==> config.mk <==
export PLATFORM = asap7
export DESIGN_NAME = arc4_sched_flat
export DESIGN_NICKNAME = d
export VERILOG_FILES = /design/src/rtl/arc4_pkg.sv /design/src/rtl/arc4_sched_if.sv /design/src/rtl/arc4_mem_mux.sv /design/src/rtl/arc4_sched.sv /design/src/flat_wrapper.sv
export SDC_FILE = /design/constraint.sdc
export NUM_CORES = 1
export LEC_CHECK = 0
export ABC_AREA = 1
export BUFFER_PORTS_ARGS = -buffer_cell BUFx2_ASAP7_75t_R
export CORE_MARGIN = 0.5
export CORE_UTILIZATION = 53
export CORNER = TC
export DETAILED_ROUTE_END_ITERATION = 8
export PLACE_DENSITY = 0.93
export SYNTH_ARGS = -nofsm -noshare
export SYNTH_HDL_FRONTEND = slang
export SYNTH_HIERARCHICAL = 1
export SYNTH_MINIMUM_KEEP_SIZE = 0
export SYNTH_SLANG_ARGS = --single-unit
==> constraint.sdc <==
# times in ps, capacitances in fF
create_clock -name clk -period 355 [get_ports clk]
set_input_delay 35.5 -clock clk [delete_from_list [all_inputs] [get_ports clk]]
set_output_delay 35.5 -clock clk [all_outputs]
set_load 3 [all_outputs]
==> src/rtl/arc4_pkg.sv <==
// Shared types and default widths for the ARC4 sequencer and its s_mem port mux.
package arc4_pkg;

    localparam int KEY_W   = 24;
    localparam int ADDR_W  = 8;
    localparam int DATA_W  = 8;
    localparam int TIMEOUT = 4096;

    typedef enum logic [1:0] {
        PH_NONE = 2'd0,
        PH_INIT = 2'd1,
        PH_KSA  = 2'd2,
        PH_PRGA = 2'd3
    } phase_t;

    typedef enum logic [3:0] {
        ST_IDLE,
        ST_INIT_REQ, ST_INIT_GAP, ST_INIT_WAIT,
        ST_KSA_REQ,  ST_KSA_GAP,  ST_KSA_WAIT,
        ST_PRGA_REQ, ST_PRGA_GAP, ST_PRGA_WAIT,
        ST_ERR
    } state_t;

    // The s_mem owner is a pure function of the sequencer state.
    function automatic phase_t state_phase(input state_t s);
        case (s)
            ST_INIT_REQ, ST_INIT_GAP, ST_INIT_WAIT: return PH_INIT;
            ST_KSA_REQ,  ST_KSA_GAP,  ST_KSA_WAIT:  return PH_KSA;
            ST_PRGA_REQ, ST_PRGA_GAP, ST_PRGA_WAIT: return PH_PRGA;
            default:                                return PH_NONE;
        endcase
    endfunction

endpackage

==> src/rtl/arc4_sched_if.sv <==
// Bundle of the sequencer's control, client handshake and s_mem port signals.
interface arc4_sched_if #(
    parameter int KEY_W  = arc4_pkg::KEY_W,
    parameter int ADDR_W = arc4_pkg::ADDR_W,
    parameter int DATA_W = arc4_pkg::DATA_W
);
    logic              en;
    logic              rdy;
    logic              err;
    logic [KEY_W-1:0]  key;
    logic [KEY_W-1:0]  key_out;

    logic              init_en, ksa_en, prga_en;
    logic              init_rdy, ksa_rdy, prga_rdy;

    logic [ADDR_W-1:0] init_addr, ksa_addr, prga_addr;
    logic [DATA_W-1:0] init_wrdata, ksa_wrdata, prga_wrdata;
    logic              init_wren, ksa_wren, prga_wren;

    logic [ADDR_W-1:0] s_addr;
    logic [DATA_W-1:0] s_wrdata;
    logic              s_wren;

    arc4_pkg::phase_t  phase;

    modport slave (
        input  en, key,
        input  init_rdy, ksa_rdy, prga_rdy,
        input  init_addr, ksa_addr, prga_addr,
        input  init_wrdata, ksa_wrdata, prga_wrdata,
        input  init_wren, ksa_wren, prga_wren,
        output rdy, err, key_out,
        output init_en, ksa_en, prga_en,
        output s_addr, s_wrdata, s_wren, phase
    );

    modport master (
        output en, key,
        output init_rdy, ksa_rdy, prga_rdy,
        output init_addr, ksa_addr, prga_addr,
        output init_wrdata, ksa_wrdata, prga_wrdata,
        output init_wren, ksa_wren, prga_wren,
        input  rdy, err, key_out,
        input  init_en, ksa_en, prga_en,
        input  s_addr, s_wrdata, s_wren, phase
    );

endinterface

==> src/rtl/arc4_mem_mux.sv <==
// Combinational 3:1 s_mem port mux; the current owner passes straight through, no owner gives zeros.
module arc4_mem_mux
    import arc4_pkg::*;
#(
    parameter int ADDR_W = arc4_pkg::ADDR_W,
    parameter int DATA_W = arc4_pkg::DATA_W
) (
    input  phase_t            phase_i,
    input  logic [ADDR_W-1:0] init_addr_i,
    input  logic [ADDR_W-1:0] ksa_addr_i,
    input  logic [ADDR_W-1:0] prga_addr_i,
    input  logic [DATA_W-1:0] init_wrdata_i,
    input  logic [DATA_W-1:0] ksa_wrdata_i,
    input  logic [DATA_W-1:0] prga_wrdata_i,
    input  logic              init_wren_i,
    input  logic              ksa_wren_i,
    input  logic              prga_wren_i,
    output logic [ADDR_W-1:0] s_addr_o,
    output logic [DATA_W-1:0] s_wrdata_o,
    output logic              s_wren_o
);

    always_comb begin
        // NOTE: every output gets a default before the case so no path leaves it unassigned (no latch).
        s_addr_o   = '0;
        s_wrdata_o = '0;
        s_wren_o   = 1'b0;
        case (phase_i)
            PH_INIT: begin
                s_addr_o   = init_addr_i;
                s_wrdata_o = init_wrdata_i;
                s_wren_o   = init_wren_i;
            end
            PH_KSA: begin
                s_addr_o   = ksa_addr_i;
                s_wrdata_o = ksa_wrdata_i;
                s_wren_o   = ksa_wren_i;
            end
            PH_PRGA: begin
                s_addr_o   = prga_addr_i;
                s_wrdata_o = prga_wrdata_i;
                s_wren_o   = prga_wren_i;
            end
            default: ;
        endcase
    end

endmodule

==> src/rtl/arc4_sched.sv <==
// ARC4 top-level sequencer: runs init -> ksa -> prga per request and arbitrates the single s_mem port.
module arc4_sched
    import arc4_pkg::*;
#(
    parameter int KEY_W   = arc4_pkg::KEY_W,
    parameter int ADDR_W  = arc4_pkg::ADDR_W,
    parameter int DATA_W  = arc4_pkg::DATA_W,
    parameter int TIMEOUT = arc4_pkg::TIMEOUT
) (
    input  logic         clk,
    input  logic         rst,
    arc4_sched_if.slave  bus
);

    localparam int CNT_W = $clog2(TIMEOUT + 1);

    state_t           state_q, state_d;
    logic [CNT_W-1:0] cnt_q, cnt_d;
    logic [KEY_W-1:0] key_q, key_d;
    logic             init_en_q, init_en_d;
    logic             ksa_en_q, ksa_en_d;
    logic             prga_en_q, prga_en_d;
    logic             rdy_q, err_q;
    phase_t           phase;
    logic             timeout;

    assign phase   = state_phase(state_q);
    assign timeout = (phase != PH_NONE) && (cnt_q == CNT_W'(TIMEOUT - 1));

    always_comb begin
        state_d   = state_q;
        key_d     = key_q;
        cnt_d     = (phase != PH_NONE) ? cnt_q + 1'b1 : cnt_q;
        init_en_d = 1'b0;
        ksa_en_d  = 1'b0;
        prga_en_d = 1'b0;
        case (state_q)
            ST_IDLE: if (bus.en) begin
                key_d   = bus.key;
                cnt_d   = '0;
                state_d = ST_INIT_REQ;
            end
            ST_INIT_REQ: if (bus.init_rdy) begin
                init_en_d = 1'b1;
                state_d   = ST_INIT_GAP;
            end
            ST_INIT_GAP:  state_d = ST_INIT_WAIT;
            ST_INIT_WAIT: if (bus.init_rdy) begin
                cnt_d   = '0;
                state_d = ST_KSA_REQ;
            end
            ST_KSA_REQ: if (bus.ksa_rdy) begin
                ksa_en_d = 1'b1;
                state_d  = ST_KSA_GAP;
            end
            ST_KSA_GAP:  state_d = ST_KSA_WAIT;
            ST_KSA_WAIT: if (bus.ksa_rdy) begin
                cnt_d   = '0;
                state_d = ST_PRGA_REQ;
            end
            ST_PRGA_REQ: if (bus.prga_rdy) begin
                prga_en_d = 1'b1;
                state_d   = ST_PRGA_GAP;
            end
            ST_PRGA_GAP:  state_d = ST_PRGA_WAIT;
            ST_PRGA_WAIT: if (bus.prga_rdy) state_d = ST_IDLE;
            ST_ERR:       ;
            default:      state_d = ST_IDLE;
        endcase

        // A stuck client overrides any handshake progress in the same cycle.
        if (timeout) begin
            state_d   = ST_ERR;
            init_en_d = 1'b0;
            ksa_en_d  = 1'b0;
            prga_en_d = 1'b0;
        end
    end

    always_ff @(posedge clk) begin
        // NOTE: state registers use non-blocking assignment so every flop samples pre-edge values.
        if (rst) begin
            state_q   <= ST_IDLE;
            cnt_q     <= '0;
            key_q     <= '0;
            init_en_q <= 1'b0;
            ksa_en_q  <= 1'b0;
            prga_en_q <= 1'b0;
            rdy_q     <= 1'b1;
            err_q     <= 1'b0;
        end else begin
            state_q   <= state_d;
            cnt_q     <= cnt_d;
            key_q     <= key_d;
            init_en_q <= init_en_d;
            ksa_en_q  <= ksa_en_d;
            prga_en_q <= prga_en_d;
            rdy_q     <= (state_d == ST_IDLE);
            err_q     <= (state_d == ST_ERR);
        end
    end

    assign bus.rdy     = rdy_q;
    assign bus.err     = err_q;
    assign bus.key_out = key_q;
    assign bus.init_en = init_en_q;
    assign bus.ksa_en  = ksa_en_q;
    assign bus.prga_en = prga_en_q;
    assign bus.phase   = phase;

    arc4_mem_mux #(
        .ADDR_W (ADDR_W),
        .DATA_W (DATA_W)
    ) u_mem_mux (
        .phase_i       (phase),
        .init_addr_i   (bus.init_addr),
        .ksa_addr_i    (bus.ksa_addr),
        .prga_addr_i   (bus.prga_addr),
        .init_wrdata_i (bus.init_wrdata),
        .ksa_wrdata_i  (bus.ksa_wrdata),
        .prga_wrdata_i (bus.prga_wrdata),
        .init_wren_i   (bus.init_wren),
        .ksa_wren_i    (bus.ksa_wren),
        .prga_wren_i   (bus.prga_wren),
        .s_addr_o      (bus.s_addr),
        .s_wrdata_o    (bus.s_wrdata),
        .s_wren_o      (bus.s_wren)
    );

endmodule

==> src/flat_wrapper.sv <==
// flat-port wrapper written by rule: the top's interface ports become plain ports
module arc4_sched_flat import arc4_pkg::*;
#(
    parameter int KEY_W   = arc4_pkg::KEY_W,
    parameter int ADDR_W  = arc4_pkg::ADDR_W,
    parameter int DATA_W  = arc4_pkg::DATA_W,
    parameter int TIMEOUT = arc4_pkg::TIMEOUT
)
  (clk, rst, bus_en, bus_key, bus_init_rdy, bus_ksa_rdy, bus_prga_rdy, bus_init_addr, bus_ksa_addr, bus_prga_addr, bus_init_wrdata, bus_ksa_wrdata, bus_prga_wrdata, bus_init_wren, bus_ksa_wren, bus_prga_wren, bus_rdy, bus_err, bus_key_out, bus_init_en, bus_ksa_en, bus_prga_en, bus_s_addr, bus_s_wrdata, bus_s_wren, bus_phase);
  arc4_sched_if #(.KEY_W(KEY_W), .ADDR_W(ADDR_W), .DATA_W(DATA_W)) bus_i ();
  input  logic clk;
  input  logic rst;
  input wire logic [$bits(bus_i.en)-1:0] bus_en;
  input wire logic [$bits(bus_i.key)-1:0] bus_key;
  input wire logic [$bits(bus_i.init_rdy)-1:0] bus_init_rdy;
  input wire logic [$bits(bus_i.ksa_rdy)-1:0] bus_ksa_rdy;
  input wire logic [$bits(bus_i.prga_rdy)-1:0] bus_prga_rdy;
  input wire logic [$bits(bus_i.init_addr)-1:0] bus_init_addr;
  input wire logic [$bits(bus_i.ksa_addr)-1:0] bus_ksa_addr;
  input wire logic [$bits(bus_i.prga_addr)-1:0] bus_prga_addr;
  input wire logic [$bits(bus_i.init_wrdata)-1:0] bus_init_wrdata;
  input wire logic [$bits(bus_i.ksa_wrdata)-1:0] bus_ksa_wrdata;
  input wire logic [$bits(bus_i.prga_wrdata)-1:0] bus_prga_wrdata;
  input wire logic [$bits(bus_i.init_wren)-1:0] bus_init_wren;
  input wire logic [$bits(bus_i.ksa_wren)-1:0] bus_ksa_wren;
  input wire logic [$bits(bus_i.prga_wren)-1:0] bus_prga_wren;
  output wire logic [$bits(bus_i.rdy)-1:0] bus_rdy;
  output wire logic [$bits(bus_i.err)-1:0] bus_err;
  output wire logic [$bits(bus_i.key_out)-1:0] bus_key_out;
  output wire logic [$bits(bus_i.init_en)-1:0] bus_init_en;
  output wire logic [$bits(bus_i.ksa_en)-1:0] bus_ksa_en;
  output wire logic [$bits(bus_i.prga_en)-1:0] bus_prga_en;
  output wire logic [$bits(bus_i.s_addr)-1:0] bus_s_addr;
  output wire logic [$bits(bus_i.s_wrdata)-1:0] bus_s_wrdata;
  output wire logic [$bits(bus_i.s_wren)-1:0] bus_s_wren;
  output wire logic [$bits(bus_i.phase)-1:0] bus_phase;
  assign bus_i.en = bus_en;
  assign bus_i.key = bus_key;
  assign bus_i.init_rdy = bus_init_rdy;
  assign bus_i.ksa_rdy = bus_ksa_rdy;
  assign bus_i.prga_rdy = bus_prga_rdy;
  assign bus_i.init_addr = bus_init_addr;
  assign bus_i.ksa_addr = bus_ksa_addr;
  assign bus_i.prga_addr = bus_prga_addr;
  assign bus_i.init_wrdata = bus_init_wrdata;
  assign bus_i.ksa_wrdata = bus_ksa_wrdata;
  assign bus_i.prga_wrdata = bus_prga_wrdata;
  assign bus_i.init_wren = bus_init_wren;
  assign bus_i.ksa_wren = bus_ksa_wren;
  assign bus_i.prga_wren = bus_prga_wren;
  assign bus_rdy = bus_i.rdy;
  assign bus_err = bus_i.err;
  assign bus_key_out = bus_i.key_out;
  assign bus_init_en = bus_i.init_en;
  assign bus_ksa_en = bus_i.ksa_en;
  assign bus_prga_en = bus_i.prga_en;
  assign bus_s_addr = bus_i.s_addr;
  assign bus_s_wrdata = bus_i.s_wrdata;
  assign bus_s_wren = bus_i.s_wren;
  assign bus_phase = bus_i.phase;
  arc4_sched #(.KEY_W(KEY_W), .ADDR_W(ADDR_W), .DATA_W(DATA_W), .TIMEOUT(TIMEOUT)) u_core (.clk(clk), .rst(rst), .bus(bus_i));
endmodule
==> asap7_excerpts/config.mk <==
# From asap7/config.mk (excerpt)
# A value set with ?= is a default, which the design's own settings replace.
export DONT_USE_CELLS          = *x1p*_ASAP7* *xp*_ASAP7*
export DONT_USE_CELLS          += SDF* ICG*
export IO_PLACER_H             ?= M4
export IO_PLACER_V             ?= M5
export PLACE_DENSITY ?= 0.60
export MIN_ROUTING_LAYER       ?= M2
export MIN_CLK_ROUTING_LAYER   ?= M4
export MAX_ROUTING_LAYER       ?= M7
==> asap7_excerpts/tech.lef <==
# From asap7/lef/asap7_tech_1x_201209.lef (excerpt)
LAYER M1
  TYPE ROUTING ;
  DIRECTION VERTICAL ;
  PITCH 0.036 ;
  WIDTH 0.018 ;
END M1
LAYER M2
  TYPE ROUTING ;
  DIRECTION HORIZONTAL ;
  WIDTH 0.018 ;
  PITCH 0.045 0.036 ;
END M2
LAYER M3
  TYPE ROUTING ;
  DIRECTION VERTICAL ;
  PITCH 0.036 ;
  WIDTH 0.018 ;
END M3
LAYER M4
  TYPE ROUTING ;
  DIRECTION HORIZONTAL ;
  PITCH 0.048 ;
  WIDTH 0.024 ;
END M4
LAYER M5
  TYPE ROUTING ;
  DIRECTION VERTICAL ;
  PITCH 0.048 ;
  WIDTH 0.024 ;
END M5
LAYER M6
  TYPE ROUTING ;
  DIRECTION HORIZONTAL ;
  PITCH 0.064 ;
  WIDTH 0.032 ;
END M6
LAYER M7
  TYPE ROUTING ;
  DIRECTION VERTICAL ;
  PITCH 0.064 ;
  WIDTH 0.032 ;
  TYPE ROUTING ;
  DIRECTION VERTICAL ;
END M7
# From asap7/lef/asap7sc7p5t_28_R_1x_220121a.lef (excerpt)
SITE asap7sc7p5t
  CLASS CORE ;
  SIZE 0.054 BY 0.270 ;
END asap7sc7p5t
==> asap7_excerpts/setRC.tcl <==
# From asap7/setRC.tcl (excerpt)
# kohm/um and fF/um, for estimates until the routed wires are extracted.
set_layer_rc -layer M2 -resistance 4.62311E-02 -capacitance 1.84542E-01
set_layer_rc -layer M3 -resistance 3.63251E-02 -capacitance 1.53955E-01
set_layer_rc -layer M4 -resistance 2.03083E-02 -capacitance 1.89434E-01
set_layer_rc -layer M5 -resistance 1.93005E-02 -capacitance 1.71593E-01
set_layer_rc -layer M6 -resistance 1.18619E-02 -capacitance 1.76146E-01
set_layer_rc -layer M7 -resistance 1.25311E-02 -capacitance 1.47030E-01
set_wire_rc -signal -resistance 3.23151E-02 -capacitance 1.73323E-01
set_wire_rc -clock -resistance 5.13971E-02 -capacitance 1.44549E-01
==> asap7_excerpts/cells.lib <==
/* An excerpt, not the whole library; the values are those that the flow read. It holds, for a
   selection of cell families, the type with the most instances after synthesis of the first run. It
   also covers part of the worst setup path after layout of the first run. Some of that path's arcs
   have their delay table, in full. Units and nominal conditions, the same in each file, are given
   once. Other cells, attributes and tables are omitted. */
/* asap7/lib/NLDM/asap7sc7p5t_INVBUF_RVT_TT_nldm_220122.lib.gz */
library (asap7sc7p5t_INVBUF_RVT_TT_nldm_211120) {
  delay_model : table_lookup;
  capacitive_load_unit (1,ff);
  leakage_power_unit : "1pW";
  time_unit : "1ps";
  voltage_unit : "1V";
  input_threshold_pct_fall : 50;
  input_threshold_pct_rise : 50;
  nom_temperature : 25;
  nom_voltage : 0.7;
  output_threshold_pct_fall : 50;
  output_threshold_pct_rise : 50;
  slew_lower_threshold_pct_fall : 10;
  slew_lower_threshold_pct_rise : 10;
  slew_upper_threshold_pct_fall : 90;
  slew_upper_threshold_pct_rise : 90;
  operating_conditions (PVT_0P7V_25C) {
    process : 1;
    temperature : 25;
    voltage : 0.7;
  }
  lu_table_template (delay_template_7x7_x1) {
    variable_1 : input_net_transition;
    variable_2 : total_output_net_capacitance;
  }
  cell (BUFx6f_ASAP7_75t_R) {
    area : 0.1458;
    pin (Y) {
      direction : output;
      function : "A";
      timing () {
        related_pin : "A";
        timing_sense : positive_unate;
        timing_type : combinational;
        cell_rise (delay_template_7x7_x1) {
          index_1 ("5, 10, 20, 40, 80, 160, 320");
          index_2 ("2.88, 5.76, 11.52, 23.04, 46.08, 92.16, 184.32");
          values ( \
            "14.6889, 17.1104, 21.3629, 29.3102, 44.8283, 75.684, 137.297", \
            "16.4199, 18.8364, 23.095, 31.0416, 46.5694, 77.4367, 139.047", \
            "19.7255, 22.1322, 26.3731, 34.3126, 49.7557, 80.5637, 142.182", \
            "24.7103, 27.1907, 31.4782, 39.4574, 54.9336, 85.8037, 147.427", \
            "31.5073, 34.1041, 38.4662, 46.4557, 61.9693, 92.7839, 154.335", \
            "40.4254, 43.3018, 47.886, 55.9021, 71.342, 102.21, 164.215", \
            "51.7087, 55.0676, 60.1395, 68.4044, 83.7605, 114.497, 176.085" \
          );
        }
      }
    }
    pin (A) {
      direction : input;
      capacitance : 1.20287;
    }
  }
  cell (INVx1_ASAP7_75t_R) {
    area : 0.04374;
    leakage_power () {
      value : 51.1588;
    }
    pin (Y) {
      direction : output;
      function : "!A";
    }
    pin (A) {
      direction : input;
      capacitance : 0.619928;
    }
  }
}
/* asap7/lib/NLDM/asap7sc7p5t_OA_RVT_TT_nldm_211120.lib.gz */
library (asap7sc7p5t_OA_RVT_TT_nldm_211120) {
  cell (OA211x2_ASAP7_75t_R) {
    area : 0.11664;
    leakage_power () {
      value : 158.446;
    }
    pin (Y) {
      direction : output;
      function : "(A1 * B * C) + (A2 * B * C)";
    }
    pin (A1) {
      direction : input;
      capacitance : 0.488092;
    }
    pin (A2) {
      direction : input;
      capacitance : 0.516908;
    }
    pin (B) {
      direction : input;
      capacitance : 0.393812;
    }
    pin (C) {
      direction : input;
      capacitance : 0.404454;
    }
  }
}
/* asap7/lib/NLDM/asap7sc7p5t_SEQ_RVT_TT_nldm_220123.lib */
library (asap7sc7p5t_SEQ_RVT_TT_nldm_220123) {
  lu_table_template (delay_template_7x7) {
    variable_1 : input_net_transition;
    variable_2 : total_output_net_capacitance;
  }
  cell (DFFHQNx1_ASAP7_75t_R) {
    area : 0.2916;
    leakage_power () {
      value : 229.737;
    }
    pin (QN) {
      direction : output;
      function : "IQN";
      timing () {
        related_pin : "CLK";
        timing_sense : non_unate;
        timing_type : rising_edge;
        cell_fall (delay_template_7x7) {
          index_1 ("5, 10, 20, 40, 80, 160, 320");
          index_2 ("0.72, 1.44, 2.88, 5.76, 11.52, 23.04, 46.08");
          values ( \
            "45.3965, 50.6291, 58.9449, 71.3712, 92.0028, 130.155, 205.035", \
            "47.1353, 52.3665, 60.6831, 73.1098, 93.7363, 131.906, 206.78", \
            "50.4067, 55.6394, 63.9543, 76.3841, 97.0178, 135.181, 210.049", \
            "56.0443, 61.2689, 69.5821, 82.014, 102.663, 140.816, 215.688", \
            "63.7522, 69.0054, 77.3232, 89.7627, 110.403, 148.556, 223.446", \
            "74.2208, 79.4393, 87.7537, 100.194, 120.85, 159.017, 233.905", \
            "88.24, 93.4425, 101.744, 114.199, 134.848, 173.039, 247.907" \
          );
        }
      }
    }
    pin (CLK) {
      direction : input;
      capacitance : 0.474736;
    }
    pin (D) {
      direction : input;
      capacitance : 0.558822;
    }
    ff (IQN,IQNN) {
      clocked_on : "CLK";
      next_state : "!D";
    }
  }
}
/* asap7/lib/NLDM/asap7sc7p5t_SIMPLE_RVT_TT_nldm_211120.lib.gz */
library (asap7sc7p5t_SIMPLE_RVT_TT_nldm_211120) {
  lu_table_template (delay_template_7x7_x1) {
    variable_1 : input_net_transition;
    variable_2 : total_output_net_capacitance;
  }
  cell (NAND3x1_ASAP7_75t_R) {
    area : 0.16038;
    leakage_power () {
      value : 116.986;
    }
    pin (Y) {
      direction : output;
      function : "(!A) + (!B) + (!C)";
      timing () {
        related_pin : "C";
        timing_sense : negative_unate;
        timing_type : combinational;
        cell_rise (delay_template_7x7_x1) {
          index_1 ("5, 10, 20, 40, 80, 160, 320");
          index_2 ("0.72, 1.44, 2.88, 5.76, 11.52, 23.04, 46.08");
          values ( \
            "14.3308, 17.3499, 23.2327, 34.827, 57.7719, 103.452, 194.66", \
            "15.9856, 19.0814, 24.9986, 36.5961, 59.5413, 105.156, 196.358", \
            "19.6811, 22.6392, 28.6298, 40.2917, 63.1723, 108.762, 199.952", \
            "26.6235, 30.1082, 36.1532, 47.869, 70.7125, 116.105, 207.285", \
            "36.7988, 41.532, 49.5741, 63.0494, 86.2338, 131.619, 222.094", \
            "51.4997, 57.6009, 69.02, 86.9376, 115.85, 161.586, 252.405", \
            "73.8388, 82.1923, 96.8506, 121.216, 160.537, 220.187, 313.753" \
          );
        }
      }
    }
    pin (A) {
      direction : input;
      capacitance : 1.29358;
    }
    pin (B) {
      direction : input;
      capacitance : 1.26033;
    }
    pin (C) {
      direction : input;
      capacitance : 1.208;
    }
  }
  cell (OR4x1_ASAP7_75t_R) {
    area : 0.10206;
    leakage_power () {
      value : 88.8269;
    }
    pin (Y) {
      direction : output;
      function : "(A) + (B) + (C) + (D)";
    }
    pin (A) {
      direction : input;
      capacitance : 0.596175;
    }
    pin (B) {
      direction : input;
      capacitance : 0.551855;
    }
    pin (C) {
      direction : input;
      capacitance : 0.547777;
    }
    pin (D) {
      direction : input;
      capacitance : 0.567232;
    }
  }
}
* After elaboration in Yosys (flattened, before gate mapping)
Memories as Yosys holds them, arrays and structs flattened. A register that Yosys moved wholly into a read port is not among the register bits.
Cells that the tools add are included.
** Storage, ports and cells
- Register bits after elaboration :: 46
- Bits in latches :: 0
- RAM bits :: 0
- ROM bits :: 32
- Input port bits :: 81
- Logic and storage cells :: 57
- Memories :: 1
** Operators by class
- Add/subtract/negate cells :: 1
- $mul :: 0
- Divide/modulo/power cells :: 0
- Magnitude comparators :: 0
- Eq/ne operators :: 15
- Shift-type cells :: 0
- Multiplexer cells :: 21
- Bitwise logic cells :: 3
- Reduce and logical (&&, ||, !) cells :: 8
** Memories
- (no name shown) :: depth 16, width 2, read ports 1, clocked after memory_dff 1, wr ports 0, line arc4_pkg.sv:26 : case (s)
** Operators with widths (number)
- $mux W13 :: 4
- $pmux W8 S3 :: 2
- $pmux W4 S11 :: 1
- $pmux W13 S3 :: 1
- $mux W4 :: 9
- $eq A4 B3 Y1 const B :: 4
- $eq A4 B4 Y1 const B :: 4
- $add A13 B1 Y13 const B :: 1
- $eq A13 B12 Y1 const B :: 1
- $reduce_or A3 Y1 :: 3
- $eq A4 B2 Y1 const B :: 2
- $logic_not A4 Y1 :: 2
- $eq A2 B2 Y1 const B :: 2
- $eq A4 B1 Y1 const B :: 1
- $mux W1 :: 3
- $not A1 Y1 :: 3
- $pmux W1 S3 :: 1
- $eq A2 B1 Y1 const B :: 1
- $reduce_and A2 Y1 :: 1
- $reduce_bool A2 Y1 :: 1
- $logic_and A1 B1 Y1 :: 1

* Depth between registers and ports, before layout
Gate-level depths: netlist of the first run.
- Word-level depth :: 4
- Depth in mapped cells :: 10

* Modules after synthesis
The synthesis of the first run kept the hierarchy.
** Modules (own cells, without submodules)
- arc4_sched :: instances 1, cells an instance 276, area an instance 37.135 um^2, seq. area each 13.997 um^2
- arc4_mem_mux :: instances 1, cells an instance 80, area an instance 13.720 um^2, seq. area each 0.000 um^2

* Worst setup path after synthesis of the first run
No wires, ideal clock.
- Path kind :: flip-flop to flip-flop
- Start point :: register u_core.state_q[3]
- End point :: register u_core.cnt_q[12]
- Library setup time :: 20.8 ps
- Data arrival time :: 238.4 ps
- Required time :: 334.2 ps
- Path slack :: 95.7 ps
- Cell stages (with the launch flop) :: 9
- Path buffers :: 2
- Clock period less this slack :: 259.3 ps
- Cells stage by stage :: DFFHQNx1 > INVx2 > NOR2x1 > AND3x1 > AOI221x1 > AO21x1 > BUFx6f > BUFx12f > AOI21x1
** On the way
- Word-level cells in the longest chain between the ends :: 2
- Elaborated cells between the ends (all ways) :: 4
** RTL lines
- start: declaration :: line arc4_sched.sv:17 : state_t state_q, state_d;
- start signal: assignment :: line arc4_sched.sv:92 : state_q <= state_d;
- $eq A4 B3 Y1 (tied with other cells) :: line arc4_sched.sv:37 : case (state_q)
- $pmux W13 S3 (*) :: line arc4_sched.sv:37
- end signal: assignment :: line arc4_sched.sv:93 : cnt_q <= cnt_d;
- end: declaration :: line arc4_sched.sv:18 : logic [CNT_W-1:0] cnt_q, cnt_d;
Every way passes the cells marked *; elsewhere a longest branch is shown, timed or not.
A chain may end at the register's enable or synchronous reset.

* Final worst setup path of the first run
- Start point :: register u_core/bus.phase[1] (netlist name)
- End point :: output port bus_s_addr[1]
** On the way
- Word-level cells in the longest chain between the ends :: 2
- Elaborated cells between the ends (all ways) :: 4
** RTL lines
- $eq A2 B2 Y1 / $eq A2 B1 Y1 (equally long branches) :: line arc4_mem_mux.sv:28 : case (phase_i)
- $pmux W8 S3 (*) :: line arc4_mem_mux.sv:28
- end: declaration :: line flat_wrapper.sv:33 : output wire logic [$bits(bus_i.s_addr)-1:0] bus_s_addr;
Marks and branches as above.

* Cells and area after synthesis of the first run, for the excerpt's cell types
** Instances and area
- NAND3x1 :: number 68, area 10.906 um^2
- INVx1 :: number 50, area 2.187 um^2
- DFFHQNx1 :: number 48, area 13.997 um^2
- OA211x2 :: number 24, area 2.799 um^2
- OR4x1 :: number 24, area 2.449 um^2
- BUFx6f :: number 8, area 1.166 um^2
- types not in the excerpt (27) :: number 134, area 17.350 um^2
- total :: number 356, area 50.855 um^2

* Worst setup path after layout of the first run, arc by arc
Loads are pin plus wire capacitance. Wire resistance can move a delay away from a plain table lookup.
** Launch
- Path kind :: flip-flop to output port
- Clock arrival at the launching flip-flop :: 56.0 ps
** Arcs
- DFFHQNx1 :: timing arc CLK -> QN, edges rise -> fall, wire delay to the input 0.0 ps, input slew 43.8 ps, fanout 2, load capacitance 2.29 fF, arc delay 66.9 ps, arrival at the output 122.9 ps
- INVx2 :: timing arc A -> Y, edges fall -> rise, wire delay to the input 0.1 ps, input slew 31.5 ps, fanout 10, load capacitance 16.92 fF, arc delay 45.3 ps, arrival at the output 168.3 ps
- BUFx6f :: timing arc A -> Y, edges rise -> rise, wire delay to the input 2.3 ps, input slew 82.8 ps, fanout 27, load capacitance 37.68 fF, arc delay 50.6 ps, arrival at the output 221.1 ps
- NAND3x1 :: timing arc B -> Y, edges rise -> fall, wire delay to the input 12.8 ps, input slew 77.2 ps, fanout 1, load capacitance 1.40 fF, arc delay 20.9 ps, arrival at the output 254.8 ps
- NAND3x1 :: timing arc C -> Y, edges fall -> rise, wire delay to the input 0.2 ps, input slew 30.6 ps, fanout 1, load capacitance 0.84 fF, arc delay 23.9 ps, arrival at the output 278.8 ps
- BUFx2 :: timing arc A -> Y, edges rise -> rise, wire delay to the input 0.1 ps, input slew 23.8 ps, fanout 1, load capacitance 3.24 fF, arc delay 27.2 ps, arrival at the output 306.1 ps
** At the end point
- Data arrival time :: 306.4 ps
- Required time :: 319.5 ps
- Path slack :: 13.1 ps

==> results.ini, run 1 <==
[synth]
most_frequently_used_flop_master_after_synthesis=DFFHQNx1_ASAP7_75t_R
ys.warnings.count=34
synthesized_instance_count=356
synth.cell_area_um2=50.86
synth.avg_cell_area_um2=0.1429
synth_fp_nets=437
ys_seq_area_share_pct=27.52
ys_async_sr_fraction_pct=0
synth_cell_type_count=33
ys_ff_latch=48

[outcome]
outcome=completed

[setup_path]
criticalPathCategory=reg2out
crit_path_cell_trace=INVx2, BUFx6f, NAND3x1, NAND3x1, BUFx2
arrival_ps=306
timing.critical_path.from_type=flop
critical-path-top-cell-by-count=NAND3x1_ASAP7_75t_R
worst_ep_required_time_ps=320
critPathSlowestCell=DFFHQNx1_ASAP7_75t_R
worst_path_largest_cell_delay_ps=67
crit_path_max_fanout=27
setup.worst_path.end_class=output port

[cells_and_area]
layout_commonest_cell=BUFx2_ASAP7_75t_R
insertedDiodeCount=0
fin_area_um2=60.40
num-nets-final=559
layout.cells.most_common_list=BUFx2_ASAP7_75t_R, NAND3x1_ASAP7_75t_R, INVx1_ASAP7_75t_R, DFFHQNx1_ASAP7_75t_R
final_layout_size_suffix_gt1_share_pct=47.18
area.growth.synth_to_final_pct=18.78
stdcell_count=551

[clocking]
clk-insertion-delay-late_ps=58
cts_num_sinks=48
cts_setup_buffers=0
cts_buffer_depth=2
clk_pin_slew_worst_paths_ps=44
tritoncts=done
cts_htree_levels=2
cts-buffers-inserted=5
clk_root_buffer_cell=BUFx2_ASAP7_75t_R

[pwr]
leakagePower_nw=48.31
vdd_drop_max_uv=2670
total_power_mw=0.4428
cellPowerDensity_nw_per_um2=7331

[sta]
unrepaired_setup_endpoints_after_global_routing=no
clock.fmax_mhz=2925
worst_clock_skew_ps=6.831
final_number_of_max_transition_violations=0
tightestPinTransition_ps=110.0
finalSetupViolCount=0
setup-tns-final_ps=0
timing.final.crit_share_pct=96.31
hold_viol=0
slew_margin_rel_pct=65.62
min_cycle_time_layout_ps=341.9

[floorplan]
die-width_um=10.80
floorplan.die.height_um=10.80
io_pins=129
start_util_pct=53.83
rows=36
core_region_area_um2=94.48
floorplan.die_area_um2=116.5

[global_routing]
grt_remaining_overflow=0
track_usage_pct=9.849
grt_pass1_vias=3558
grt_start_max_net_pins=37
grt_first_pass_wirelength_um=1489

[placement]
routabilityCongestion=0.5383
postPlaceCellArea_um2=59.46
detailedPlacementHpwl_um=730.3
numPlacedInstances=539
io_buffers=128

[route]
dr.pass1.iters=4
via_count=3561
via_per_inst=6.463
avgRoutedWirePerCell_um=1.682
initialDrtViolationCount=46
postRouteWirelength_um=927
final_antenna_net_count=0
drcViolationCount=0

[hold_path]
classification_of_the_worst_slack_hold_path=in2reg

[job]
max_cap_viols=0

## Yosys cell counts (3+ instances only)
master	number	area share, %
XNOR2x2_ASAP7_75t_R	3	0.95
NOR3x1_ASAP7_75t_R	5	1.6
AND2x2_ASAP7_75t_R	7	1.2
NAND2x2_ASAP7_75t_R	4	1.1
INVx3_ASAP7_75t_R	3	0.43
XOR2x2_ASAP7_75t_R	4	1.3
NOR2x1_ASAP7_75t_R	15	2.6
BUFx6f_ASAP7_75t_R	8	2.3
INVx1_ASAP7_75t_R	50	4.3
BUFx2_ASAP7_75t_R	10	1.4
OA211x2_ASAP7_75t_R	24	5.5
NAND3x2_ASAP7_75t_R	4	2.3
NAND3x1_ASAP7_75t_R	68	21
BUFx12f_ASAP7_75t_R	6	3.1
DFFHQNx1_ASAP7_75t_R	48	28
NOR2x2_ASAP7_75t_R	13	3.7
OR4x1_ASAP7_75t_R	24	4.8
AO21x1_ASAP7_75t_R	7	1.2
OAI21x1_ASAP7_75t_R	4	0.92
NOR3x2_ASAP7_75t_R	5	2.9
NAND2x1_ASAP7_75t_R	20	3.4
AOI21x1_ASAP7_75t_R	5	1.1
OA21x2_ASAP7_75t_R	5	1.0
OR3x1_ASAP7_75t_R	3	0.52
## final timing paths
kind | startpoint | cells after the start | slack (ps) | end
setup / recovery | u_core/bus.phase[1]$_DFF_P_ | 5 | 13 | bus_s_addr[1]
hold / removal | bus_prga_rdy | 3 | 15 | u_core/bus.prga_en$_SDFF_PP0_
setup reg to reg | u_core/state_q[0]$_SDFF_PP0_ | 7 | 47 | u_core/cnt_q[12]$_SDFF_PP0_
hold reg to reg | u_core/bus.key_out[21]$_SDFFE_PP0P_ | 2 | 75 | u_core/bus.key_out[21]$_SDFFE_PP0P_
## final cells by class
class                      instances  area (µm²)
tap                               72       2.100
inverter                          56       3.076
clock inverter                     2      0.1750
fill                             457       34.07
multi-input combinational        227       30.14
sequential                        48       14.00
clock buffer                       6      0.4811
timing repair buffer             140       10.44
## power by group
part	switching [mW]	leakage (nW)	internal, mW	total (mW)
clock	0.0524	0.682	0.0226	0.0750
sequential	0.00869	10.7	0.178	0.187
combinational	0.109	36.9	0.0718	0.181
## cells by family (layout without fill, tap and decap cells)
kind of cell / Yosys count / after routing / synth area share, %
XOR/XNOR: 7 / 7 / 2.208
flip-flops: 48 / 48 / 27.52
AO/OA/AOI/OAI: 46 / 46 / 10.18
buffers and inverters: 81 / 204 / 13.22
AND/OR/NAND/NOR: 174 / 174 / 46.87
## metal layers
metal  track usage (%)  routed length (µm)
M7                   0                   0
M6                   0                   0
M5               3.215                  32
M4               2.679                 108
M3               20.39                 459
M2               21.59                 328
## timing repair
item,in CTS,in global routing
gates resized for setup,0,0
hold buffers,4,0
endpoints found under the hold margin,4,0
## through the flow
stage	utilization, %	hold WS [ps]	setup WS, ps
final	63.94	14.52	13.10
after global routing	63.94	11.18	5.281
after CTS	63.94	13.29	16.96
after detailed placement	62.93	64.72	56.35
after global placement	62.93	65.47	62.10
after floorplan	-	38.26	95.73
## critical path: cells and delay by family, from the launching register on
kind | cells | cell delay [ps]
DFF | 1 | 67
buffers and inverters | 3 | 123
and+or+nand+nor | 2 | 45
## sequential cells by signal, summed over array words and instances, names as in the netlist
name / count
u_core/state_q: 4
u_core/bus.ksa_en: 1
u_core/bus.rdy: 1
u_core/bus.phase: 2
u_core/bus.init_en: 1
u_core/bus.key_out: 24
u_core/bus.err: 1
u_core/cnt_q: 13
u_core/bus.prga_en: 1
No activity file was read; power rests on OpenSTA's default activity.
==> run 2, diff against run 1 <==
--- a/config.mk
+++ b/config.mk
@@ -6,12 +6,12 @@
 export NUM_CORES = 1
 export LEC_CHECK = 0
 export ABC_AREA = 1
-export BUFFER_PORTS_ARGS = -buffer_cell BUFx2_ASAP7_75t_R
 export CORE_MARGIN = 0.5
-export CORE_UTILIZATION = 53
+export CORE_UTILIZATION = 60
 export CORNER = TC
 export DETAILED_ROUTE_END_ITERATION = 8
-export PLACE_DENSITY = 0.93
+export DONT_BUFFER_PORTS = 1
+export PLACE_DENSITY = 0.88
 export SYNTH_ARGS = -nofsm -noshare
 export SYNTH_HDL_FRONTEND = slang
 export SYNTH_HIERARCHICAL = 1
==> run 2 against run 1 <==
Worst hold slack worse by 5.5 ps. Sequential cell count unchanged. Clock skew down 0.55 ps. Maximum frequency up 6.3%. Largest power group unchanged.
==> results.ini, run 2 (synthesis results as in run 1) <==
[outcome]
outcome=completed

[pwr]
leakagePower_nw=38.92  ; -19%
total_power_mw=0.4043  ; -8.7%
vdd_drop_max_uv=2003  ; -25%
cellPowerDensity_nw_per_um2=7891  ; +7.6%

[clocking]
cts_htree_levels=2  ; unchanged
clk-insertion-delay-late_ps=57  ; about the same
cts_num_sinks=48  ; unchanged
cts-buffers-inserted=5  ; unchanged
clk_root_buffer_cell=BUFx2_ASAP7_75t_R
cts_buffer_depth=2  ; unchanged
tritoncts=done
clk_pin_slew_worst_paths_ps=43  ; about the same
post_cts.resized_instances=0  ; unchanged

[sta]
unrepaired_setup_endpoints_after_global_routing=no
finalSetupViolCount=0  ; unchanged
setup-tns-final_ps=0  ; unchanged
clock.fmax_mhz=3109  ; +6.3%
hold_viol=0  ; unchanged
final_number_of_max_transition_violations=0  ; unchanged
tightestPinTransition_ps=177.2  ; +67.19 ps
min_cycle_time_layout_ps=321.7  ; -20.22 ps
worst_clock_skew_ps=6.286  ; -0.5453 ps
timing.final.crit_share_pct=90.61  ; -5.7 points
slew_margin_rel_pct=44.63  ; -21 points

[global_routing]
track_usage_pct=9.670  ; -0.18 points
grt_start_max_net_pins=37  ; unchanged
global_route.peak_usage_layer=M2
grt.m2_usage_pct=20.07  ; -1.5 points
grt_first_pass_wirelength_um=1303  ; -12%
grt_remaining_overflow=0  ; unchanged
m4_usage_pct=3.692  ; +1.0 points
grt_pass1_vias=2911  ; -18%
grtUsagem3_pct=19.84  ; -0.55 points

[cells_and_area]
max_reg_flops=24  ; unchanged
num-nets-final=435  ; -22%
layout.cells.most_common_list=NAND3x1_ASAP7_75t_R, INVx1_ASAP7_75t_R, DFFHQNx1_ASAP7_75t_R
fin_util_pct=63.01  ; -0.93 points
area.growth.synth_to_final_pct=0.7455
insertedDiodeCount=0  ; unchanged
final_layout_size_suffix_gt1_share_pct=28.73  ; -18 points
stdcell_count=421  ; -24%
layout_commonest_cell=NAND3x1_ASAP7_75t_R
fillerInstances=404  ; -12%

[setup_path]
r2r_end=u_core/cnt_q[3]$_SDFF_PP0_
worst_ep_required_time_ps=320  ; about the same
path_buf_inv=2  ; -1
endpoint=bus_s_addr[7]
critPathLaunch=u_core/bus.phase[1]$_DFF_P_
worst_path_largest_cell_delay_ps=67  ; about the same
worstSetupPathDepth=4  ; -1
crit_path_max_fanout=27  ; unchanged
timing.reg2reg.worst_path_depth=7  ; unchanged
crit_path_cell_trace=INVx2, BUFx10, NAND3x1, NAND3x1
criticalPathCategory=reg2out
cp_top_family=buffers and inverters
critical-path-top-cell-by-count=NAND3x1_ASAP7_75t_R
setup.worst_path.end_class=output port
timing.critical_path.from_type=flop
timing.rr.start=u_core/state_q[0]$_SDFF_PP0_
reg2reg_setup_slack_ps=43  ; -4 ps
arrival_ps=286  ; -20 ps
critPathSlowestCell=DFFHQNx1_ASAP7_75t_R

[route]
postRouteWirelength_um=818  ; -12%
via_per_inst=7.138  ; +10%
wirelength_m2_um=272  ; -17%
wl_m3_um=393  ; -14%
final_antenna_net_count=0  ; unchanged
avgRoutedWirePerCell_um=1.943  ; +15%
via_count=3005  ; -16%
m4WireLength_um=110  ; +1.9%
initialDrtViolationCount=112  ; +140%
drcViolationCount=0  ; unchanged
dr.pass1.iters=4  ; unchanged

[placement]
numPlacedInstances=404  ; -25%
io_buffers=0  ; -100%
routabilityCongestion=0.5381  ; about the same
detailedPlacementHpwl_um=635.2  ; -13%

[hold_path]
classification_of_the_worst_slack_hold_path=in2reg

[floorplan]
core_region_area_um2=81.31  ; -14%
io_pins=129  ; unchanged
die-width_um=10.21  ; -5.5%
floorplan.die_area_um2=104.2  ; -11%
rows=33  ; -8.3%
floorplan.die.height_um=10.21  ; -5.5%
start_util_pct=62.54  ; +8.7 points

[job]
max_cap_viols=0  ; unchanged

==> run 2: changes by cell type in the layout (fill, tap and decap cells not counted), sizes merged <==
cell,change
BUF,-124
==> run 2: where the power goes <==
part	switching [mW]	total, mW	internal, mW
Clock	0.0519	0.0745	0.0226
Sequential	0.00866	0.187	0.178
Combinational	0.0968	0.143	0.0459
==> run 2: routing by layer <==
layer	up-vias	part of all wire (%)
M5	0	5.0
M6	0	0
M7	-	0
M3	200	48
M1	1189	-
M4	56	13
M2	1560	33
==> run 2: cell type report <==
| type | count | area [µm²] | share of cell area (%) |
|---|---|---|---|
| clock buffer | 6 | 0.4811 | 0.9391 |
| clock inverter | 2 | 0.1750 | 0.3415 |
| inverter | 56 | 3.076 | 6.005 |
| multi-input combinational | 227 | 30.14 | 58.82 |
| sequential | 48 | 14.00 | 27.32 |
| tap | 66 | 1.925 | 3.756 |
| timing repair buffer | 16 | 1.443 | 2.817 |
==> run 2: worst min path at each step <==
stage | slack, ps | startpoint | to | cells past startpoint
after floorplan | 38 | bus_init_rdy | u_core/bus.init_en$_SDFF_PP0_ | 1
after global placement | 40 | bus_init_rdy | u_core/bus.init_en$_SDFF_PP0_ | 1
after detailed placement | 40 | bus_prga_rdy | u_core/bus.prga_en$_SDFF_PP0_ | 1
after CTS | 3 | bus_prga_rdy | u_core/bus.prga_en$_SDFF_PP0_ | 3
after global routing | 4 | bus_init_rdy | u_core/bus.init_en$_SDFF_PP0_ | 3
final | 9 | bus_init_rdy | u_core/bus.init_en$_SDFF_PP0_ | 3
==> run 2: repair_timing <==
item | in CTS | in global routing
setup buffers | 0 | 0
hold buffers | 8 | 1
endpoints found under the hold margin | 6 | 1
==> run 2: worst register-to-register path, stage delays in order (launching register included) <==
cell and delay (ps):
DFFHQNx1_ASAP7_75t_R 101, NOR2x2_ASAP7_75t_R 38, INVx3_ASAP7_75t_R 19, NOR2x2_ASAP7_75t_R 15, OR3x1_ASAP7_75t_R 31, AO21x1_ASAP7_75t_R 20
BUFx3_ASAP7_75t_R 43, NOR3x1_ASAP7_75t_R 28
==> run 2: per-stage QoR <==
stage / hold WS, ps / area (µm²) / setup WS (ps)
final: 9.030 / 51.23 / 33.32
after global placement: 40.09 / 49.92 / 61.41
after floorplan: 38.26 / 50.86 / 95.73
after detailed placement: 40.34 / 49.92 / 53.98
after CTS: 3.009 / 51.16 / 33.32
after global routing: 4.067 / 51.23 / 17.41
==> run 3, diff against run 2 <==
--- a/config.mk
+++ b/config.mk
@@ -6,12 +6,14 @@
 export NUM_CORES = 1
 export LEC_CHECK = 0
 export ABC_AREA = 1
+export ABC_CLOCK_PERIOD_IN_PS = 355
 export CORE_MARGIN = 0.5
 export CORE_UTILIZATION = 60
 export CORNER = TC
 export DETAILED_ROUTE_END_ITERATION = 8
 export DONT_BUFFER_PORTS = 1
-export PLACE_DENSITY = 0.88
+export GPL_ROUTABILITY_DRIVEN = 0
+export PLACE_DENSITY = 0.81
 export SYNTH_ARGS = -nofsm -noshare
 export SYNTH_HDL_FRONTEND = slang
 export SYNTH_HIERARCHICAL = 1
==> run 3 against run 2 <==
Utilization stayed put. Via count decreased by 0.73%. Non-clock buffer count unchanged. Power up 0.15%. Highest routed layer unchanged.
==> results.ini, run 3 (synthesis results as in run 1) <==
[sta]
final.hold.worst_slack_ps=2.990  ; -6.040 ps
unrepaired_setup_endpoints_after_global_routing=no
timing.final.crit_share_pct=91.25  ; +0.64 points
final_number_of_max_transition_violations=0  ; unchanged
worst_clock_skew_ps=7.686  ; +1.400 ps
slew_margin_rel_pct=44.96  ; +0.33 points
tightestPinTransition_ps=176.1  ; -1.055 ps
finalSetupViolCount=0  ; unchanged
hold_viol=0  ; unchanged
min_cycle_time_layout_ps=323.9  ; +2.266 ps
clock.fmax_mhz=3087  ; -0.70%
setup-tns-final_ps=0  ; unchanged

[job]
max_cap_viols=0  ; unchanged

[route]
wl_m3_um=394  ; +0.25%
final_antenna_net_count=0  ; unchanged
drcViolationCount=0  ; unchanged
dr.pass1.iters=4  ; unchanged
via_per_inst=7.086  ; -0.73%
postRouteWirelength_um=821  ; +0.37%
wirelength_m2_um=283  ; +4.0%
m4WireLength_um=100  ; -9.1%
avgRoutedWirePerCell_um=1.950  ; +0.37%
via_count=2983  ; -0.73%
initialDrtViolationCount=66  ; -41%

[setup_path]
timing.rr.start=u_core/state_q[0]$_SDFF_PP0_
critical-path-top-cell-by-count=NAND3x1_ASAP7_75t_R
worst_ep_required_time_ps=320  ; about the same
critPathSlowestCell=DFFHQNx1_ASAP7_75t_R
criticalPathCategory=reg2out
timing.reg2reg.worst_path_depth=7  ; unchanged
setup.worst_path.end_class=output port
critPathLaunch=u_core/bus.phase[0]$_DFF_P_
arrival_ps=288  ; +2 ps
worst_path_largest_cell_delay_ps=66  ; about the same
timing.critical_path.from_type=flop
crit_path_cell_trace=INVx2, BUFx3, NAND3x1, NAND3x1
crit_path_max_fanout=11  ; -59%

[placement]
io_buffers=0  ; unchanged
detailedPlacementHpwl_um=626.5  ; -1.4%

[hold_path]
classification_of_the_worst_slack_hold_path=in2reg
hold_depth=3  ; unchanged
hp-start=bus_prga_rdy

[floorplan]
start_util_pct=62.54  ; unchanged
rows=33  ; unchanged
core_region_area_um2=81.31  ; unchanged
die-width_um=10.21  ; unchanged
floorplan.die_area_um2=104.2  ; unchanged
io_pins=129  ; unchanged
floorplan.die.height_um=10.21  ; unchanged

[outcome]
outcome=completed

[cells_and_area]
fillerInstances=401  ; -0.74%
layout_commonest_cell=NAND3x1_ASAP7_75t_R
insertedDiodeCount=0  ; unchanged
layout.cells.most_common_list=NAND3x1_ASAP7_75t_R, INVx1_ASAP7_75t_R, DFFHQNx1_ASAP7_75t_R
area.growth.synth_to_final_pct=0.7455  ; unchanged
max_reg_flops=24  ; unchanged
final_layout_size_suffix_gt1_share_pct=28.73  ; unchanged
num-nets-final=435  ; unchanged

[global_routing]
grt_start_max_net_pins=30  ; -19%
grt_first_pass_wirelength_um=1315  ; +0.92%
track_usage_pct=9.736  ; +0.065 points
grt_remaining_overflow=0  ; unchanged
grt_pass1_vias=2988  ; +2.6%

[clocking]
cts_htree_levels=2  ; unchanged
cts_num_sinks=48  ; unchanged
cts-buffers-inserted=5  ; unchanged
clk_pin_slew_worst_paths_ps=48  ; +5 ps
holdBufCountCts=8  ; unchanged
cts_buffer_depth=2  ; unchanged
post_cts.resized_instances=0  ; unchanged
tritoncts=done
clk-insertion-delay-late_ps=58  ; +2 ps
clk_root_buffer_cell=BUFx2_ASAP7_75t_R
cts_setup_buffers=0  ; unchanged

[pwr]
cellPowerDensity_nw_per_um2=7903  ; +0.15%
netSwitchingPower_mw=0.1605  ; +2.0%
combinationalPowerShare_pct=35.5  ; +0.2 points
seqPwrFrac_pct=46.1  ; -0.2 points
vdd_drop_max_uv=2256  ; +13%
internal_power_mw=0.2444  ; -1.0%
clock_network_fraction_of_design_power_pct=18.4  ; about the same
switching_share_pct=39.64  ; +0.73 points
total_power_mw=0.4049  ; +0.15%
leakagePower_nw=38.95  ; about the same

run 3: cell types whose count changed in the layout (fill, tap and decap cells not counted), sizes merged:
cell,before,now
BUF,22,21
INV,57,58
run 3: layer usage:
layer  vias to the layer above  part of all wire, %  track usage [%]
M4                          66                   12            4.013
M2                        1530                   34            20.53
M6                           0                    0                0
M1                        1187                    -                -
M3                         200                   48            19.53
M5                           0                  5.1            3.412
M7                           -                    0                0
run 3: path summary, 6_finish.rpt:
check | slack [ps] | endpoint
worst max-delay path | 31 | bus_s_wren
worst min-delay path | 3 | u_core/bus.prga_en$_SDFF_PP0_
worst max register to register | 44 | u_core/cnt_q[12]$_SDFF_PP0_
worst min register to register | 77 | u_core/cnt_q[11]$_SDFF_PP0_
run 3: layout make-up:
| cell class | instances | area, µm² | area share [%] |
|---|---|---|---|
| multi-input combinational | 227 | 30.14 | 58.82 |
| sequential | 48 | 14.00 | 27.32 |
| inverter | 56 | 3.076 | 6.005 |
| tap | 66 | 1.925 | 3.756 |
| timing repair buffer | 16 | 1.458 | 2.846 |
| clock buffer | 5 | 0.3645 | 0.7114 |
| clock inverter | 3 | 0.2770 | 0.5407 |
run 3: worst max-delay path, delay by kind of cell (launching register included):
kind          cells  cell delay [ps]
buf+inv           2              111
flops             1               66
simple gates      2               50
run 3: per-stage QoR:
| stage | utilization [%] | cell area [µm²] | worst slack, ps | instances |
|---|---|---|---|---|
| global route | 63.01 | 51.23 | 20.21 | 421 |
| CTS | 63.01 | 51.23 | 29.37 | 421 |
| finish | 63.01 | 51.23 | 31.06 | 421 |
| floorplan | - | 50.86 | 95.73 | 356 |
| detailed placement | 61.50 | 50.01 | 57.03 | 405 |
| global placement | 61.50 | 50.01 | 60.17 | 405 |
run 3: power by group through the flow:
stage / Combinational, mW / Sequential, mW / Clock, mW
floorplan: 0.154 / 0.191 / 0
global placement: 0.141 / 0.194 / 0
detailed placement: 0.142 / 0.194 / 0
CTS: 0.144 / 0.187 / 0.0756
global route: 0.149 / 0.188 / 0.0798
finish: 0.144 / 0.187 / 0.0745
